==> src/rtl/byte_serializer.sv <==
// rtl/byte_serializer.sv - valid/ready byte in, MSB-first serial out with per-bit shift strobe
module byte_serializer #(
    parameter int CLK_DIV = 4
) (
    input  logic       clk,
    input  logic       rst_n,
    input  logic [7:0] in_data,
    input  logic       in_valid,
    output logic       in_ready,
    output logic       serial_out,
    output logic       shift_enable,
    output logic       byte_done,
    output logic       busy
);
    localparam int            DW       = (CLK_DIV > 1) ? $clog2(CLK_DIV) : 1;
    localparam logic [DW-1:0] DIV_LAST = DW'(CLK_DIV - 1);
    localparam logic          FAST     = 1'(CLK_DIV == 1);

    typedef enum logic {IDLE, SHIFT} state_t;

    state_t        state;
    logic [7:0]    hold;
    logic [7:0]    shreg;
    logic          hold_full;
    logic [2:0]    bit_cnt;
    logic [DW-1:0] div_cnt;
    logic          accept;
    logic          last_strobe;
    logic          load;
    logic          div_next_last;

    assign in_ready      = !hold_full;
    assign accept        = in_valid && !hold_full;
    assign last_strobe   = (state == SHIFT) && (div_cnt == DIV_LAST) && (bit_cnt == 3'd7);
    // The held byte moves into the shifter either from idle or straight off the last strobe.
    assign load          = hold_full && ((state == IDLE) || last_strobe);
    assign div_next_last = ((div_cnt + DW'(1)) == DIV_LAST);

    always_ff @(posedge clk or negedge rst_n) begin
        if (!rst_n) begin
            state        <= IDLE;
            hold         <= 8'd0;
            hold_full    <= 1'b0;
            shreg        <= 8'd0;
            bit_cnt      <= 3'd0;
            div_cnt      <= '0;
            serial_out   <= 1'b0;
            shift_enable <= 1'b0;
            byte_done    <= 1'b0;
            busy         <= 1'b0;
        end else begin
            if (load) begin
                hold_full <= 1'b0;
            end else if (accept) begin
                hold      <= in_data;
                hold_full <= 1'b1;
            end

            if (load) begin
                state        <= SHIFT;
                shreg        <= hold;
                bit_cnt      <= 3'd0;
                div_cnt      <= '0;
                busy         <= 1'b1;
                serial_out   <= hold[7];
                shift_enable <= FAST;
                byte_done    <= 1'b0;
            end else if (state == SHIFT) begin
                if (div_cnt == DIV_LAST) begin
                    div_cnt <= '0;
                    shreg   <= shreg << 1;
                    if (bit_cnt == 3'd7) begin
                        state        <= IDLE;
                        bit_cnt      <= 3'd0;
                        busy         <= 1'b0;
                        shift_enable <= 1'b0;
                        byte_done    <= 1'b0;
                    end else begin
                        bit_cnt      <= bit_cnt + 3'd1;
                        serial_out   <= shreg[6];
                        shift_enable <= FAST;
                        byte_done    <= FAST && (bit_cnt == 3'd6);
                    end
                end else begin
                    // Strobe flags are registered, so they are raised one edge ahead of the sample cycle.
                    div_cnt      <= div_cnt + DW'(1);
                    shift_enable <= div_next_last;
                    byte_done    <= div_next_last && (bit_cnt == 3'd7);
                end
            end
        end
    end
endmodule

==> config.mk <==
export PLATFORM = ihp-sg13g2
export DESIGN_NAME = byte_serializer
export DESIGN_NICKNAME = d
export VERILOG_FILES = /design/src/rtl/byte_serializer.sv
export SDC_FILE = /design/constraint.sdc
export NUM_CORES = 1
export LEC_CHECK = 0
export BUFFER_PORTS_ARGS = -buffer_cell sg13g2_buf_4
export CAP_MARGIN = 20
export CORE_AREA = 30 30 93 96
export CTS_BUF_LIST = sg13g2_buf_2 sg13g2_buf_4 sg13g2_buf_8
export DETAILED_ROUTE_END_ITERATION = 8
export DIE_AREA = 0 0 123 126
export GPL_ROUTABILITY_DRIVEN = 0
export PLACE_DENSITY = 0.88
export SLEW_MARGIN = 20
export SYNTH_ARGS = -nofsm -noshare
export SYNTH_HDL_FRONTEND = slang
export SYNTH_SLANG_ARGS = --single-unit
==> constraint.sdc <==
create_clock -name clk -period 1.4 [get_ports clk]
set_input_delay 0 -clock clk [delete_from_list [all_inputs] [get_ports clk]]
set_output_delay 0 -clock clk [all_outputs]
set_load 0.02 [all_outputs]
After elaboration in Yosys (flattened, before gate mapping)
Cells that the tools add are included.

storage, ports and cells
  register bits = 26
  input port bits = 11
  output and inout port bits = 5
  word-level logic and storage cells = 63

cells by class
  $add $sub $neg = 2
  equality and inequality tests = 4
  multiplexer cells = 30
  bitwise logic cells = 2
  reductions and logical operators = 15

operator list
  cell                   count
  $mux W7                3
  $mux W1                20
  $mux W3                4
  $reduce_bool A2 Y1     4
  $mux W2                3
  $reduce_and A3 Y1      2
  $logic_and A1 B1 Y1    5
  $eq A2 B2 Y1 const B   2
  $reduce_and A2 Y1      2
  $add A3 B1 Y3 const B  1
  $eq A3 B3 Y1 const B   1
  $add A2 B1 Y2 const B  1
  $ne A2 B2 Y1 const B   1
  $not A1 Y1             2
  $logic_not A1 Y1       1
  $logic_or A1 B1 Y1     1

Logic depth before layout (Yosys ltp)
Gate-level depths: netlist of the first run.

  depth in word-level cells = 7
  mapped depth = 6
  mapped depth without buffers = 4

Least setup slack after synthesis of the first run
Ideal clock, no wire load.

  path type = flip-flop to flip-flop
  start = register bit_cnt[0]
  end = register shreg[0]
  library setup time = 0.129 ns
  data arrival time = 0.717 ns
  data required time = 1.271 ns
  setup slack = 0.553 ns
  cell stages (with the launch flop) = 6
  buffers on the path = 1
  period minus slack after synthesis = 0.847 ns
  cell sequence = dfrbpq_1 > nand3_1 > buf_4 > o21ai_1 > nand3_1 > o21ai_1

between the ends
  cells in the longest elaborated chain, start to end = 6
  elaborated cells on any way between the ends = 8
  those cells by class = eq/ne (1); mux (1); reduce/logical (6)

RTL lines
  item                                 RTL line  text
  from (decl)                          25        logic [2:0] bit_cnt;
  from (signal assigned)               79        bit_cnt <= bit_cnt + 3'd1;
  $eq A3 B3 Y1 *                       34        assign last_strobe = (state == SHIFT) && (div_cnt == DIV_LAST) && (bit_cnt == 3'd7);
  $logic_and A1 B1 Y1 *                34
  $logic_or A1 B1 Y1 *                 36        assign load = hold_full && ((state == IDLE) || last_strobe);
  $logic_and A1 B1 Y1 *                36
  $reduce_bool A2 Y1 (no source line)  --
  $reduce_and A2 Y1 (no source line)   --
  to (signal assigned)                 61        shreg <= hold;
  to (signal assigned)                 71        shreg <= shreg << 1;
  to (decl)                            23        logic [7:0] shreg;

Every way passes the cells marked *; elsewhere a longest branch is shown, timed or not.
A chain may end at the register's enable or synchronous reset.

Worst setup path in the final report of the first run
  start = register bit_cnt[0]
  end = register shreg[1]

Same word-level chain as after synthesis.

==> impl_metrics.ini, run 1 <==
[timing]
worst_skew_ns = 0.00881
fanout_violations = 0
setup-violations-final = 0
min_period_over_period_pct = 83.1
fin_ws_ns = 0.236
setup_repair_after_global_routing_missed_its_margin = false
fin_setup_tns_ns = 0
timing.final.max_slew_violations = 0
fin_hold_ws_ns = 0.0983
max_slew.worst_pin.slew_ns = 0.312
timing_hold_violations_final = 0
clock.fmax_ghz = 0.859
period_minus_slack_ns = 1.16
slew_headroom_pct = 87.6

[critical_path]
cp-start-kind = register
worstPathArrival_ns = 1.24
setup.worst_path.class = reg2reg
worstRegToRegCells = 5
timing.critical_path.to = shreg[1]$_DFFE_PN0P_
worstSetupStartpoint = bit_cnt[0]$_DFFE_PN0P_
critical_path.endpoint_type = register
worst-path-max-fanout = 7
timing.reg2reg.setup_slack_ns = 0.24
r2r-start = bit_cnt[0]$_DFFE_PN0P_
timing.critical_path.required_ns = 1.48
rr_endpoint = shreg[1]$_DFFE_PN0P_

[routing]
remaining_antenna_violation_count = 0
drtIter0Drc = 111
via_count = 1108
post_drt_via_cell_ratio = 6.44
detail_route.drc_violations = 0
routed_wl_um = 4230
drt_pass1_iterations = 4
wire_per_inst_um = 24.6

[pwr]
cell_internal_pwr_w = 0.00192
vdd.ir_drop.worst_uv = 6080
power.share.switching_pct = 26.1
p_sw_w = 0.000678
power_per_cell_area_nw_per_um2 = 933
total_leakage_power_nw = 99.2
pwr-share-comb_pct = 28.5
share_of_total_power_in_sequential_cells_pct = 63.0
clock_power_share_pct = 8.5

[synth]
synth_area_leader_cell = sg13g2_dfrbpq_1
synth.net_count = 148
synth_warnings = 1
synth_seq_area_share_pct = 54.0
ys_ff_latch = 26
synth_cell_types = 23
synth_top_area_share_pct = 54.0
synth_cells = 137
synth.top_cells.by_area = sg13g2_dfrbpq_1 (54%), sg13g2_mux2_1 (6.2%), sg13g2_nor2_1 (5.5%)
avgSynthCellArea_um2 = 17.2
syn-cell-area_um2 = 2360

[cts]
cts_hold_repair.buffers = 9
clock_latency_of_the_later_clocked_register_in_the_worst_skew_pair_ns = 0.20
cts-resized-gates = 0
numClockSinks = 26
cts_root_buffer = sg13g2_buf_2
htree_levels = 2
cts_tree = done
post-cts-setup-buffers = 0
total_clock_buffers_created_by_cts = 5
clkSlewWorstSetupHoldPaths_ns = 0.07
cts_max_path_buffers = 2

[finish]
finalNetCount = 183
post_route_cells_drive_above_1_share_pct = 12.2
fin_util_pct = 69.4
finish.cell_count_without_fillers = 172
fill_cells = 169
seqCellArea_um2 = 1270
multi_input_comb_area_um2 = 974
antennaDiodeCount = 0
area_delta_synth_final_pct = 18.0

[global_routing]
maximum_number_of_pins_on_one_net_before_global_route_repair = 9
global_route.overflow_total = 0
grt_pass1_wl_um = 6680
grt_use_total_pct = 3.79
antenna_found_initial = 0
vias_in_the_first_global_route = 1078

[die]
die_area_um2 = 15500
taps = 0
placementRows = 17
die-height_um = 126
die_width_um = 123
core_area_um2 = 4010
starting_density_of_the_core_pct = 58.8
io-pin-count = 16

[outcome]
outcome = completed

[placement]
preCtsSetupSlack_ns = 0.284
placed_cells_incl_taps = 156
dp_hpwl_um = 3140
placement.io_buffers = 15

[worst_hold_path]
worst_min_path_class = in2reg

[flow_run]
maxCapViolCount = 0
-- cell usage in the layout, fill, tap and decap left out --
cell type,count
sg13g2_buf_2,6
sg13g2_nand3_1,4
sg13g2_xnor2_1,1
sg13g2_a22oi_1,3
sg13g2_o21ai_1,13
sg13g2_buf_4,15
sg13g2_nor3_1,6
sg13g2_nand2_1,6
sg13g2_and2_1,1
sg13g2_a221oi_1,1
sg13g2_or2_1,7
sg13g2_nor2b_1,3
sg13g2_dlygate4sd3_1,9
sg13g2_nor2_1,18
sg13g2_dfrbpq_1,26
sg13g2_nand2b_1,8
sg13g2_inv_1,8
sg13g2_buf_1,10
sg13g2_mux2_1,8
sg13g2_nand4_1,1
sg13g2_xor2_1,1
sg13g2_and4_1,6
sg13g2_a21oi_1,11
-- worst min-delay path by stage --
stage	startpoint	end	slack [ns]	depth (start not counted)
finish	in_valid	hold_full$_DFFE_PN0P_	0.1	3
global route	in_valid	hold_full$_DFFE_PN0P_	0.09	3
CTS	in_valid	hold_full$_DFFE_PN0P_	0.1	3
detailed placement	rst_n	shreg[0]$_DFFE_PN0P_	0.19	1
global placement	rst_n	shreg[0]$_DFFE_PN0P_	0.19	1
floorplan	rst_n	bit_cnt[0]$_DFFE_PN0P_	0.1	0
-- area by class of cell --
cell class | instances | area share (%)
multi-input cells | 98 | 35.0
inverters | 6 | 1.17
flip-flops and latches | 26 | 45.8
clock buffers | 5 | 1.63
clock inverters | 2 | 0.391
repair buffers | 35 | 16.0
-- synth_stat cells (all sizes together) --
cell type / instances
dfrbpq: 26
nor2: 18
o21ai: 13
a21oi: 11
mux2: 8
nand2b: 8
buf: 7
or2: 7
and4: 6
inv: 6
nand2: 6
nor3: 6
nand3: 4
a22oi: 3
nor2b: 3
a221oi: 1
and2: 1
nand4: 1
xnor2: 1
xor2: 1
-- worst max-delay path, stage by stage (launching register included) --
cell             delay, ns
sg13g2_dfrbpq_1       0.26
sg13g2_nand3_1        0.24
sg13g2_buf_1          0.18
sg13g2_buf_1          0.14
sg13g2_a21oi_1        0.09
sg13g2_and4_1         0.14
-- state kept, by name, summed over array words and instances (netlist names) --
name and count:
bit_cnt 3, busy 1, byte_done 1, div_cnt 2, hold 8, hold_full 1, serial_out 1, shift_enable 1
shreg 7, state 1
-- metrics by stage --
stage                     area (um2)  total power, W
after CTS                       2780         0.00260
after global placement          2580         0.00233
after detailed placement        2580         0.00238
after global routing            2780         0.00273
after floorplan                 2360         0.00217
final                           2780         0.00260
-- logic make-up after synthesis --
| family | Yosys count | share of synthesized area, % |
|---|---|---|
| AOI/OAI and AO/OA | 28 | 11.2 |
| xor gates and xnor gates | 2 | 1.23 |
| buffers and inverters | 13 | 4.69 |
| DFF | 26 | 54.0 |
| muxes | 8 | 6.15 |
| and+or+nand+nor | 60 | 22.7 |
-- power groups by stage --
| stage | Clock, W | Sequential, W | Combinational, W |
|---|---|---|---|
| 6_report | 0.000220 | 0.00164 | 0.000740 |
| 5_1_grt | 0.000248 | 0.00167 | 0.000811 |
| 3_5_place_dp | 0 | 0.00166 | 0.000716 |
| 3_3_place_gp | 0 | 0.00164 | 0.000688 |
| 2_1_floorplan | 0 | 0.00161 | 0.000555 |
| 4_1_cts | 0.000224 | 0.00164 | 0.000739 |
-- routing by layer --
| metal | wire [um] | vias to the layer above | global-route usage (%) |
|---|---|---|---|
| Metal1 | - | 562 | - |
| Metal2 | 2180 | 482 | 9.86 |
| Metal3 | 1720 | 62 | 5.74 |
| Metal4 | 329 | 2 | 0.0896 |
| Metal5 | 13 | - | 0 |
Power figures use the tool's default switching activity.
==> run 2, diff against run 1 <==
--- a/config.mk
+++ b/config.mk
@@ -7,12 +7,12 @@
 export LEC_CHECK = 0
 export BUFFER_PORTS_ARGS = -buffer_cell sg13g2_buf_4
 export CAP_MARGIN = 20
-export CORE_AREA = 30 30 93 96
+export CORE_MARGIN = 30
+export CORE_UTILIZATION = 53
 export CTS_BUF_LIST = sg13g2_buf_2 sg13g2_buf_4 sg13g2_buf_8
 export DETAILED_ROUTE_END_ITERATION = 8
-export DIE_AREA = 0 0 123 126
 export GPL_ROUTABILITY_DRIVEN = 0
-export PLACE_DENSITY = 0.88
+export PLACE_DENSITY = 0.82
 export SLEW_MARGIN = 20
 export SYNTH_ARGS = -nofsm -noshare
 export SYNTH_HDL_FRONTEND = slang
==> constraint.sdc (replaced) <==
create_clock -name clk -period 1.05 [get_ports clk]
set_input_delay 0 -clock clk [delete_from_list [all_inputs] [get_ports clk]]
set_output_delay 0 -clock clk [all_outputs]
set_load 0.02 [all_outputs]
==> impl_metrics.ini, run 2 (same netlist as run 1, synthesis figures left out) <==
[finish]
seqCellArea_um2 = 1280
fill_cells = 221
layout.cells.most_common = sg13g2_dfrbpq_1
reg_top3 = hold: 8 flops, shreg: 7 flops, bit_cnt: 3 flops
max_flop_register = hold
most-common-layout-cells = sg13g2_dfrbpq_1 (23), sg13g2_nor2_1 (18), sg13g2_buf_1 (16)
multi_input_comb_area_um2 = 974
area_delta_synth_final_pct = 21.2
fin_util_pct = 67.2
post_route_cells_drive_above_1_share_pct = 14.9
largest_register_ffs = 8
finalNetCount = 192
antennaDiodeCount = 0

[global_routing]
grt_pass1_wl_um = 6920
maximum_number_of_pins_on_one_net_before_global_route_repair = 9
antenna_found_initial = 0
global_route.overflow_total = 0
grt_use_total_pct = 3.90
vias_in_the_first_global_route = 1083

[die]
die-height_um = 127
core_area_um2 = 4260
placementRows = 17
starting_density_of_the_core_pct = 55.4
io-pin-count = 16
taps = 0
die_width_um = 127
die_area_um2 = 16100

[pwr]
finalPower_w = 0.00356
total_leakage_power_nw = 103
power_per_cell_area_nw_per_um2 = 1240
vdd.ir_drop.worst_uv = 7080

[placement]
placement.io_buffers = 15
dp_hpwl_um = 3160

[cts]
numClockSinks = 26
total_clock_buffers_created_by_cts = 5
cts_max_path_buffers = 2
cts_root_buffer = sg13g2_buf_2
clock_latency_of_the_later_clocked_register_in_the_worst_skew_pair_ns = 0.21
clkSlewWorstSetupHoldPaths_ns = 0.08
cts_tree = done
htree_levels = 2

[routing]
drtIter0Drc = 62
wire_per_inst_um = 24.3
routed_wl_um = 4390
detail_route.drc_violations = 0
remaining_antenna_violation_count = 0
post_drt_via_cell_ratio = 6.29
via_count = 1139
drt_pass1_iterations = 4

[timing]
min_period_over_period_pct = 91.5
setup-violations-final = 0
setup_repair_after_global_routing_missed_its_margin = false
slew_headroom_pct = 89.7
fin_setup_tns_ns = 0
period_minus_slack_ns = 0.960
fanout_violations = 0
max_slew.worst_pin.slew_ns = 0.258
clock.fmax_ghz = 1.04
fin_hold_ws_ns = 0.168
worst_skew_ns = 0.00843
timing_hold_violations_final = 0
timing.final.max_slew_violations = 0

[critical_path]
critical_path.endpoint_type = register
cp-start-kind = register
worstPathArrival_ns = 1.03
worst-path-max-fanout = 7
setup.worst_path.class = reg2reg
timing.critical_path.required_ns = 1.12

[worst_hold_path]
worst_min_path_class = in2reg

[outcome]
outcome = completed

[flow_run]
maxCapViolCount = 0
[run 2: changes by cell type in the layout (fill, tap and decap cells not counted)]
cell / change
sg13g2_buf_1: +6
sg13g2_buf_2: +3
sg13g2_dfrbpq_1: -3
sg13g2_dfrbpq_2: +3
[run 2: metal layers]
| metal | vias up | share of wire [%] | wire length [um] | GRT usage [%] |
|---|---|---|---|---|
| Metal4 | 0 | 3.1 | 136 | 0 |
| Metal1 | 578 | - | - | - |
| Metal2 | 531 | 53 | 2330 | 9.85 |
| Metal5 | - | 0 | 0 | 0 |
| Metal3 | 30 | 44 | 1920 | 6.15 |
[run 2: final cells by class]
type	instances	share of cell area, %
flip-flops and latches	26	44.7
clock inverters	2	0.381
inverters	6	1.14
repair buffers	44	18.1
clock buffers	5	1.59
multi-input cells	98	34.1
[run 2: where the power goes]
part | switching [W] | internal (W)
Combinational | 0.000528 | 0.000554
Sequential | 0.000221 | 0.00195
Clock | 0.000200 | 0.000101
Total | 0.000949 | 0.00261
[run 2: critical path: stages (launching register included)]
cell	delay (ns)
sg13g2_dfrbpq_1	0.22
sg13g2_buf_1	0.16
sg13g2_nor2_1	0.07
sg13g2_a21oi_1	0.15
sg13g2_a21oi_1	0.10
sg13g2_a221oi_1	0.11
[run 2: worst paths after layout]
path                                        start                     end  cells after the start  slack [ns]
setup / recovery                  state$_DFF_PN0_  serial_out$_DFFE_PN0P_                      5        0.09
hold / removal                           in_valid   hold_full$_DFFE_PN0P_                      4        0.17
setup reg to reg                  state$_DFF_PN0_  serial_out$_DFFE_PN0P_                      5        0.09
hold reg to reg            serial_out$_DFFE_PN0P_  serial_out$_DFFE_PN0P_                      2        0.32
max in group asynchronous                   rst_n     hold[4]$_DFFE_PN0P_                      3        0.39
min in group asynchronous                   rst_n         state$_DFF_PN0_                      2        0.37
[run 2: stage by stage]
step | cells | setup WS, ns | area [um2]
2_1_floorplan | 137 | 0.203 | 2360
3_3_place_gp | 163 | 0.102 | 2630
3_5_place_dp | 163 | 0.0390 | 2630
4_1_cts | 179 | 0.0161 | 2830
5_1_grt | 181 | 0.00778 | 2860
6_report | 181 | 0.0896 | 2860
[run 2: what timing repair did]
item / CTS / global route
resized for setup: 0 / 5
hold buffers: 9 / 0
setup buffers: 0 / 2
setup endpoints to repair: 0 / 7
hold endpoints to repair: 12 / 0
==> run 3, diff against run 2 <==
--- a/config.mk
+++ b/config.mk
@@ -7,7 +7,7 @@
 export LEC_CHECK = 0
 export BUFFER_PORTS_ARGS = -buffer_cell sg13g2_buf_4
 export CAP_MARGIN = 20
-export CORE_MARGIN = 30
+export CORE_MARGIN = 22
 export CORE_UTILIZATION = 53
 export CTS_BUF_LIST = sg13g2_buf_2 sg13g2_buf_4 sg13g2_buf_8
 export DETAILED_ROUTE_END_ITERATION = 8
==> impl_metrics.ini, run 3 (same netlist as run 1, synthesis figures left out) <==
[outcome]
outcome = completed

[timing]
period_minus_slack_ns = 1.03
max_slew.worst_pin.slew_ns = 0.271
worst_skew_ns = 0.0117
min_period_over_period_pct = 98.4
timing.final.max_slew_violations = 0
setup-violations-final = 0
fin_setup_tns_ns = 0
fin_ws_ns = 0.0168
fanout_violations = 0
clock.fmax_ghz = 0.968
slew_headroom_pct = 89.2
timing_hold_violations_final = 0
setup_repair_after_global_routing_missed_its_margin = true

[critical_path]
timing.critical_path.required_ns = 1.14
worstPathArrival_ns = 1.12
worst-path-max-fanout = 8
critical_path.endpoint_type = register
setup.worst_path.class = reg2reg
timing.reg2reg.setup_slack_ns = 0.02
cp-start-kind = register

[global_routing]
antenna_found_initial = 0
grt_use_total_pct = 5.15
grt_pass1_wl_um = 6960
maximum_number_of_pins_on_one_net_before_global_route_repair = 9
global_route.overflow_total = 0
vias_in_the_first_global_route = 1110

[pwr]
vdd.ir_drop.worst_uv = 8920
power_per_cell_area_nw_per_um2 = 1230
total_leakage_power_nw = 108

[flow_run]
maxCapViolCount = 0

[cts]
total_clock_buffers_created_by_cts = 5
htree_levels = 2
cts_max_path_buffers = 2
clkSlewWorstSetupHoldPaths_ns = 0.08
cts_root_buffer = sg13g2_buf_2
clock_latency_of_the_later_clocked_register_in_the_worst_skew_pair_ns = 0.20
numClockSinks = 26
cts_tree = done

[finish]
max_flop_register = hold
layout.cells.most_common = sg13g2_dfrbpq_1
most-common-layout-cells = sg13g2_dfrbpq_1 (23), sg13g2_buf_1 (21), sg13g2_nor2_1 (18)
fin_util_pct = 67.8
antennaDiodeCount = 0
stdcell_area_um2 = 2890
largest_register_ffs = 8
finalNetCount = 196
area_delta_synth_final_pct = 22.4
post_route_cells_drive_above_1_share_pct = 14.1
reg_top3 = hold: 8 flops, shreg: 7 flops, bit_cnt: 3 flops

[routing]
post_drt_via_cell_ratio = 6.37
routed_wl_um = 4290
via_count = 1179
wire_per_inst_um = 23.2
drtIter0Drc = 151
remaining_antenna_violation_count = 0
detail_route.drc_violations = 0
drt_pass1_iterations = 4

[placement]
dp_hpwl_um = 3260
preCtsSetupSlack_ns = 0.0323
placed_standard_cell_area_um2 = 2650
placement.io_buffers = 15

[die]
die_width_um = 111
die_area_um2 = 12300
die-height_um = 111
placementRows = 17
core_area_um2 = 4260
starting_density_of_the_core_pct = 55.4
taps = 0
io-pin-count = 16

[worst_hold_path]
worst_min_path_class = in2reg
run 3: changes by cell type in the layout (fill, tap and decap cells not counted), sizes merged:
cell / before / now
buf: 40 / 44
run 3: timing repair:
action,in CTS,in global routing
endpoints found under the setup margin,0,8
hold buffers,9,0
setup buffers,0,3
endpoints found under the hold margin,9,0
gates resized for setup,0,4
run 3: per-layer routing:
| layer | vias to the layer above | wire length [um] | track usage [%] |
|---|---|---|---|
| Metal1 | 585 | - | - |
| Metal2 | 528 | 2340 | 14.2 |
| Metal3 | 66 | 1700 | 7.20 |
| Metal4 | 0 | 253 | 0.119 |
| Metal5 | - | 0 | 0 |
run 3: area by class of cell:
class                      instances  area, um2
fill                             193       1370
sequential                        26       1280
multi-input combinational         98        974
timing repair buffer              48        544
clock buffer                       5       45.4
inverter                           6       32.7
clock inverter                     2       10.9
run 3: stage by stage:
step | cells | power, W | hold WS [ns]
floorplan | 137 | 0.00289 | 0.0970
global placement | 166 | 0.00315 | 0.194
detailed placement | 166 | 0.00322 | 0.198
CTS | 182 | 0.00352 | 0.163
global route | 185 | 0.00373 | 0.160
finish | 185 | 0.00355 | 0.170
run 3: critical path, stage by stage (launching register included):
cell             delay, ns
sg13g2_dfrbpq_2       0.22
sg13g2_nand3_1        0.13
sg13g2_buf_2          0.13
sg13g2_buf_2          0.12
sg13g2_nor3_1         0.16
sg13g2_a21oi_1        0.07
sg13g2_and4_1         0.09
run 3: where the power goes:
group / total [W] / switching [W] / internal (W)
combinational: 0.00108 / 0.000522 / 0.000556
clock: 0.000294 / 0.000192 / 0.000101
sequential: 0.00218 / 0.000225 / 0.00195
run 3: final timing paths:
| kind | from | end | depth (start not counted) |
|---|---|---|---|
| setup / recovery | bit_cnt[2]$_DFFE_PN0P_ | shreg[5]$_DFFE_PN0P_ | 6 |
| hold / removal | in_valid | hold_full$_DFFE_PN0P_ | 4 |
| setup reg to reg | bit_cnt[2]$_DFFE_PN0P_ | shreg[5]$_DFFE_PN0P_ | 6 |
| hold reg to reg | serial_out$_DFFE_PN0P_ | serial_out$_DFFE_PN0P_ | 2 |
| max in group asynchronous | rst_n | shreg[6]$_DFFE_PN0P_ | 3 |
| min in group asynchronous | rst_n | hold_full$_DFFE_PN0P_ | 2 |
